## config.mk

```make
export PLATFORM = asap7
export DESIGN_NAME = stream_mux_rr
export DESIGN_NICKNAME = d
export VERILOG_FILES = /design/src/rtl/stream_mux_rr.sv
export SDC_FILE = /design/constraint.sdc
export NUM_CORES = 1
export LEC_CHECK = 0
export ABC_AREA = 1
export BUFFER_PORTS_ARGS = -buffer_cell BUFx2_ASAP7_75t_R
export CAP_MARGIN = 20
export CORE_MARGIN = 0.75
export CORE_UTILIZATION = 47
export CORNER = BC
export CTS_CLUSTER_SIZE = 24
export DETAILED_ROUTE_END_ITERATION = 10
export PLACE_DENSITY = 0.87
export REMOVE_ABC_BUFFERS = 1
export SLEW_MARGIN = 20
export SYNTH_ARGS = -nofsm -noshare
export SYNTH_HDL_FRONTEND = slang
export SYNTH_SLANG_ARGS = --single-unit
```

## constraint.sdc

```tcl
# times in ps, capacitances in fF
create_clock -name clock -period 305 [get_ports clock]
set_clock_uncertainty 5 [all_clocks]
set_input_delay 15.25 -clock clock [delete_from_list [all_inputs] [get_ports clock]]
set_output_delay 15.25 -clock clock [all_outputs]
set_load 2 [all_outputs]
```

## src/rtl/stream_mux_rr.sv

```systemverilog
// stream_mux_rr: N:1 valid/ready stream mux, round-robin or fixed-priority, registered output, optional packet lock (d/d_valid/d_last in, d_ready out; y/y_valid/y_last/y_sel out, y_ready in)
module stream_mux_rr #(
  parameter int WIDTH = 32,
  parameter int CHANNELS = 4,
  parameter int RR_MODE = 1,
  parameter int PACKET_LOCK = 1,
  localparam int SELW = CHANNELS > 1 ? $clog2(CHANNELS) : 1
) (
  input  logic                      clock,
  input  logic                      reset_n,
  input  logic                      enable,
  input  logic [CHANNELS-1:0]       d_valid,
  output logic [CHANNELS-1:0]       d_ready,
  input  logic [CHANNELS*WIDTH-1:0] d,
  input  logic [CHANNELS-1:0]       d_last,
  output logic                      y_valid,
  input  logic                      y_ready,
  output logic [WIDTH-1:0]          y,
  output logic                      y_last,
  output logic [SELW-1:0]           y_sel
);
  typedef enum logic {ARB, LOCK} state_t;
  state_t state, state_n;
  logic [SELW-1:0] ptr, ptr_n, lch, lch_n, g;
  logic found, acc;
  always_ff @(posedge clock) begin
    if (!reset_n) begin
      state <= ARB;
      ptr <= '0;
      lch <= '0;
      y_valid <= 1'b0;
      y <= '0;
      y_last <= 1'b0;
      y_sel <= '0;
    end else begin
      state <= state_n;
      ptr <= ptr_n;
      lch <= lch_n;
      if (acc) begin
        y_valid <= 1'b1;
        y <= d[int'(g)*WIDTH +: WIDTH];
        y_last <= d_last[g];
        y_sel <= g;
      end else if (y_ready) begin
        y_valid <= 1'b0;
      end
    end
  end
  always_comb begin
    found = 1'b0;
    g = '0;
    if (state == LOCK) begin
      found = d_valid[lch];
      g = lch;
    end else begin
      for (int k = 0; k < CHANNELS; k++)
        if (!found && d_valid[(int'(ptr) + k) % CHANNELS]) begin
          found = 1'b1;
          g = SELW'((int'(ptr) + k) % CHANNELS);
        end
    end
  end
  always_comb begin
    state_n = state;
    ptr_n = ptr;
    lch_n = lch;
    if (acc) begin
      if (PACKET_LOCK != 0 && !d_last[g]) begin
        state_n = LOCK;
        lch_n = g;
      end else begin
        state_n = ARB;
        ptr_n = (RR_MODE == 0 || int'(g) == CHANNELS - 1) ? '0 : g + 1'b1;
      end
    end
  end
  always_comb begin
    acc = reset_n && enable && found && (!y_valid || y_ready);
    d_ready = CHANNELS'(acc) << g;
  end
endmodule

```

==> results.py, run 1 <==
metrics = {
    "run_status": {
        "status": "complete, but fails checks",
        "violations": "setup timing",
    },
    "detailed_routing": {
        "m3_length_um": 841,
        "drt-pass1-iter-count": 4,
        "drt-vias-per-instance": 6.62,
        "via_count": 5516,
        "detail-route-antenna-nets": 0,
        "post-route-drc-count": 0,
        "wl_m4_um": 185,
        "m2_length_um": 511,
        "wl_mm": 1.62,
        "drt_iter0_markers": 52,
        "wl_per_cell_um": 1.94,
    },
    "timing": {
        "period_share_pct": 102,
        "maxSlewHeadroom_pct": 77.9,
        "period_needed_ps": 310,
        "hold_slack_ps": 2.82,
        "rsz0062_at_grt": "yes",
        "fmax_ghz": 3.23,
        "worst_pin_slew_ps": 70.6,
        "final_max_slew_viol_count": 0,
        "fin_ws_ps": -4.89,
        "hold_viol": 0,
        "setup_violations": 7,
    },
    "floorplanning": {
        "num_rows": 39,
        "core_um2": 111,
        "die_y_um": 12.1,
        "dieArea_um2": 147,
        "die-width_um": 12.1,
        "pin_count": 180,
        "start_util_pct": 47.8,
    },
    "setup_path": {
        "crit_required_ps": 335,
        "regToRegSetupSlack_ps": -5,
        "critPathCaptureType": "flop",
        "cp-startpoint": "ptr[0]",
        "startpoint_type": "flop",
        "crit_arrival_ps": 340,
        "crit_end": "y[27]",
        "r2r_start": "ptr[0]",
        "timing.rr.end": "y[27]",
        "cp_max_fo": 40,
        "critPathKind": "reg -> reg",
        "r2r_cells": 16,
    },
    "global_route": {
        "grt-ovfl-total": 0,
        "grtUsageTotal_pct": 13.3,
        "grt_start_max_net_pins": 41,
        "grt_pass1_vias": 5737,
        "grt_pass1_wl_mm": 2.59,
    },
    "finish": {
        "area_growth_pct": 46.4,
        "stdcell_count": 833,
        "antenna_cells": 0,
        "layout_common_cells": "BUFx2 (284), OA21x2 (83), NOR2x1 (78), OAI21x1 (67), INVx1 (52)",
        "finalNetCount": 894,
        "fin_util_pct": 70.0,
        "mostFrequentLayoutCell": "BUFx2",
        "layout-drive-gt1-share_pct": 57.4,
    },
    "clocking": {
        "clock_latency_ps": 41,
        "cts.sinks": 41,
        "numCtsBuffers": 5,
        "cts_max_path_buffers": 2,
        "htree_num_levels": 2,
        "cts_tree": "built",
        "clk_pin_slew_ps": 30,
        "cts-root-buf": "BUFx2",
    },
    "min_path": {
        "hp-class": "in -> reg",
    },
    "logic_synthesis": {
        "synth-simple-area-share_pct": 21.0,
        "synth-compound-area-share_pct": 44.7,
        "yosysWarnings": 1,
        "ys_types": 26,
        "syn-instance-count": 469,
        "synth_area_um2": 53.2,
        "syn_avg_cell_area_um2": 0.114,
        "yosysSeqAreaShare_pct": 22.5,
        "ys_seq_elements": 41,
        "synth_adder_area_share_pct": 0,
        "synth_comb_area_leader": "compound AO/OA/AOI/OAI gates",
        "synth-xor-area-share_pct": 0.602,
    },
    "placement": {
        "gp_congestion": 0.548,
        "place_hpwl_mm": 1.08,
        "port_buffers": 179,
        "placed_cells_incl_taps": 709,
    },
    "run": {
        "max_cap_violations": 0,
    },
    "power": {
        "ir_worst_vdd_mv": 10.8,
        "p_per_area_nw_per_um2": 26600,
        "p_leak_uw": 0.0471,
    },
}
timing repair:
item                       in CTS  in global routing
hold endpoints to repair       33                  0
hold buffers                  100                  0
resized for setup               7                 15
pin swaps                       4                 14
gates cloned                    4                  0
setup buffers                   4                 10
setup endpoints to repair       4                 24
synth_stat cells:
master	instances	area, µm²
NOR2x2	2	0.292
BUFx4f	6	0.700
INVx4	1	0.0875
NAND2x1	26	2.27
DFFHQNx1	41	12.0
XNOR2x2	1	0.160
NAND2x2	3	0.437
OAI21x1	67	7.81
BUFx3	7	0.612
NOR2x1	80	7.00
XOR2x2	1	0.160
OR4x1	1	0.102
OAI22x1	15	2.19
OA211x2	3	0.350
BUFx12f	1	0.262
AO221x1	1	0.146
AND2x4	2	0.292
BUFx6f	7	1.02
AND3x1	2	0.175
AND2x2	5	0.437
AO21x1	19	1.66
NAND3x1	1	0.160
INVx1	53	2.32
OA21x2	83	8.47
BUFx2	14	1.02
AOI21x1	27	3.15
sequential cells by signal (all words and copies together) (netlist names):
register	cells
lch	2
y_last	1
y_valid	1
state	1
ptr	2
y	32
y_sel	2
power breakdown:
part,internal (µW),switching (µW)
registers,259,21.4
clock network,75.7,76.1
logic,786,859
total,1120,957
worst min-delay path by stage:
stage	cells after the start	endpoint	start
6_report	3	ptr[0]	reset_n
5_1_grt	4	lch[1]	d_last[3]
4_1_cts	5	lch[1]	d_last[2]
3_5_place_dp	3	y[13]	d[13]
3_3_place_gp	3	y[25]	d[25]
2_1_floorplan	2	ptr[0]	reset_n
logic make-up after synthesis:
family | Yosys count
flip-flops | 41
AND/OR/NAND/NOR | 122
AO/OA/AOI/OAI | 215
XOR/XNOR | 2
buffers and inverters | 89
critical path, cell delays in order (launching register included):
cell and delay, ps:
DFFHQNx1 47, BUFx6f 20, BUFx3 14, AND2x4 14
NOR2x1 9, NAND2x1 13, NOR2x1 11, NAND2x1 14
NAND2x1 9, AOI21x1 13, BUFx3 18, BUFx12f 15
OA21x2 26, OA21x2 17, NOR2x1 10, AOI21x1 10
BUFx2 14
layer usage:
metal,share of wire (%),global-route usage (%),vias to the layer above
M3,52,29.7,446
M7,0,0,-
M5,4.9,3.96,0
M4,11,5.16,115
M2,32,25.5,2828
M6,0,0,0
M1,-,-,2127
stage by stage:
stage                     power, µW  setup WS, ps  area [µm²]  setup TNS (ps)
after global routing           2150         -9.62        78.0           -70.8
after floorplan                1470          -166        49.6           -6299
after CTS                      1970        -0.374        76.3          -0.374
final                          2080         -4.89        78.0           -13.4
after detailed placement       1620          13.4        67.2               0
after global placement         1600          21.6        67.2               0
final cells by class:
class                      instances  area (µm²)
tap                               78        2.27
sequential                        41        12.0
fill                             497        33.5
clock inverter                     1      0.0729
inverter                          54        2.43
clock buffer                       7       0.919
timing repair buffer             313        24.5
multi-input combinational        339        35.8
No activity file was read; power rests on OpenSTA's default activity.
==> run 2: changes to the inputs <==
--- a/config.mk
+++ b/config.mk
@@ -5,7 +5,7 @@
 export SDC_FILE = /design/constraint.sdc
 export NUM_CORES = 1
 export LEC_CHECK = 0
-export ABC_AREA = 1
+export ABC_AREA = 0
 export BUFFER_PORTS_ARGS = -buffer_cell BUFx2_ASAP7_75t_R
 export CAP_MARGIN = 20
 export CORE_MARGIN = 0.75
@@ -13,7 +13,7 @@
 export CORNER = BC
 export CTS_CLUSTER_SIZE = 24
 export DETAILED_ROUTE_END_ITERATION = 10
-export PLACE_DENSITY = 0.87
+export PLACE_DENSITY = 0.89
 export REMOVE_ABC_BUFFERS = 1
 export SLEW_MARGIN = 20
 export SYNTH_ARGS = -nofsm -noshare
==> results.py, run 2 <==
metrics = {
    "run_status": {
        "status": "finished, final reports clean",
    },
    "logic_synthesis": {
        "synth.top_cell.area_share_pct": 26.0,
        "async_flop_share_pct": 0,
        "synth_area_um2": 45.9,
        "yosys-top-cells-area": "DFFHQNx1 (26%), AND2x2 (15%), AOI21x1 (8.9%), AOI221x1 (8.4%), AO21x1 (7.6%)",
        "syn_avg_cell_area_um2": 0.122,
        "yosysMostFrequentCell": "AND2x2",
        "syn-instance-count": 377,
        "ys_seq_elements": 41,
        "yosysWarnings": 1,
        "yosysSeqAreaShare_pct": 26.0,
        "synthTopCellsByCount": "AND2x2 (77), INVx1 (47), DFFHQNx1 (41)",
        "ys_types": 34,
        "ys.flop_type": "DFFHQNx1",
        "synth_area_leader_cell": "DFFHQNx1",
    },
    "placement": {
        "placed_cells_incl_taps": 610,
        "port_buffers": 179,
        "place_hpwl_um": 938,
        "gp_congestion": 0.578,
    },
    "detailed_routing": {
        "detail-route-antenna-nets": 0,
        "wl_m4_um": 194,
        "post-route-drc-count": 0,
        "drt-pass1-iter-count": 4,
        "wl_mm": 1.26,
        "drt-vias-per-instance": 6.51,
        "via_count": 4554,
        "m3_length_um": 594,
        "wl_per_cell_um": 1.81,
        "drt_iter0_markers": 94,
        "m2_length_um": 405,
    },
    "timing": {
        "rsz0062_at_grt": "no",
        "period_needed_ps": 292,
        "hold_viol": 0,
        "worst_pin_slew_ps": 103,
        "maxSlewHeadroom_pct": 67.9,
        "final_max_slew_viol_count": 0,
        "tns_ps": 0,
        "setup_violations": 0,
        "period_share_pct": 95.7,
        "fmax_ghz": 3.43,
    },
    "power": {
        "pwr-share-clk_pct": 15.1,
        "p_switching_uw": 328,
        "p_comb_share_pct": 55.1,
        "intPower_uw": 579,
        "p_seq_share_pct": 29.8,
        "sw_frac_of_total_pct": 36.2,
        "ir_worst_vdd_mv": 4.14,
        "p_per_area_nw_per_um2": 13700,
        "p_leak_uw": 0.0410,
    },
    "global_route": {
        "grt_start_max_net_pins": 43,
        "grt_pass1_wl_mm": 2.02,
        "grt-ovfl-total": 0,
        "grtUsageTotal_pct": 12.1,
        "grt_pass1_vias": 4647,
    },
    "min_path": {
        "worstHoldPathCells": 4,
        "hp-class": "in -> reg",
    },
    "clocking": {
        "cts_tree": "built",
        "htree_num_levels": 2,
        "numCtsBuffers": 5,
        "cts-root-buf": "BUFx2",
        "clk_pin_slew_ps": 26,
        "cts_max_path_buffers": 2,
        "postCtsSetupBuffers": 0,
        "cts.sinks": 41,
        "clock_latency_ps": 39,
    },
    "finish": {
        "register_area_um2": 12.0,
        "fin_util_pct": 69.3,
        "nFillCells": 458,
        "mostFrequentLayoutCell": "BUFx2",
        "top_register": "y",
        "finalNetCount": 767,
        "antenna_cells": 0,
        "largest_reg_flops": 32,
        "layout_common_cells": "BUFx2 (266), AND2x2 (77), INVx1 (47), DFFHQNx1 (41), AO21x1 (40)",
        "multiInputGateArea_um2": 29.1,
        "area_growth_pct": 44.1,
        "stdcell_count": 700,
        "layout-drive-gt1-share_pct": 65.1,
    },
    "floorplanning": {
        "pin_count": 180,
        "die_y_um": 11.4,
        "core_um2": 95.5,
        "num_rows": 36,
        "die-width_um": 11.4,
        "start_util_pct": 48.1,
        "dieArea_um2": 130,
    },
    "setup_path": {
        "critPathKind": "reg -> out",
        "r2r_cells": 9,
        "cp_max_fo": 12,
        "crit_arrival_ps": 272,
        "startpoint_type": "flop",
        "critPathCaptureType": "output port",
        "crit_required_ps": 285,
    },
    "run": {
        "max_cap_violations": 0,
    },
}
==> run 2: power groups by stage <==
stage | Combinational [µW] | Sequential (µW) | Clock (µW)
final | 500 | 270 | 137
after global routing | 522 | 272 | 143
after CTS | 496 | 270 | 136
after detailed placement | 453 | 278 | 0
after global placement | 448 | 278 | 0
after floorplan | 372 | 276 | 0
==> run 2: what timing repair did <==
item	in CTS	in global routing
gates resized for setup	0	0
hold buffers	81	0
endpoints found under the setup margin	0	2
endpoints found under the hold margin	36	0
==> run 2: logic make-up (layout without fill, tap and decap cells) <==
group           after synthesis  in the layout  share of synthesized area (%)
buf+inv                      77            327                           10.9
flops                        41             41                           26.0
xor+xnor                      1              1                          0.349
compound gates              147            147                           39.4
simple gates                111            112                           23.3
==> run 2: worst paths after layout <==
check | startpoint | to | slack [ps]
hold reg to reg | y_sel[1] | y_sel[1] | 38
setup reg to reg | state | y[20] | 24
setup / recovery | state | d_ready[3] | 13
hold / removal | d[99] | y[3] | 0.8
==> run 2: per-layer routing <==
layer | share of wire, % | GRT usage, %
M7 | 0 | 0
M6 | 0 | 0
M5 | 5.5 | 4.28
M4 | 15 | 7.16
M3 | 47 | 24.3
M2 | 32 | 23.5
==> run 2: area by class of cell <==
type | count | area share [%]
Inverter | 50 | 3.41
Timing Repair Buffer | 269 | 30.1
Tap cell | 72 | 3.17
Clock buffer | 8 | 1.37
Multi-Input combinational cell | 260 | 43.9
Sequential cell | 41 | 18.1
==> run 2: worst max-delay path, stage by stage, from the launching register on <==
cell and delay [ps]:
DFFHQNx1 55, INVx2 14, OR5x1 33, NAND2x1 12
AO21x1 41, NOR2x2 32, AND2x2 25, BUFx2 15
==> run 2: per-stage QoR <==
step,power (µW),setup WS (ps),hold WS (ps),area [µm²]
floorplan,648,-158,9.00,43.2
global placement,725,43.1,30.6,59.3
detailed placement,732,38.1,31.2,59.3
CTS,902,2.85,0.165,66.1
global route,936,5.51,0.187,66.2
finish,907,13.2,0.754,66.2
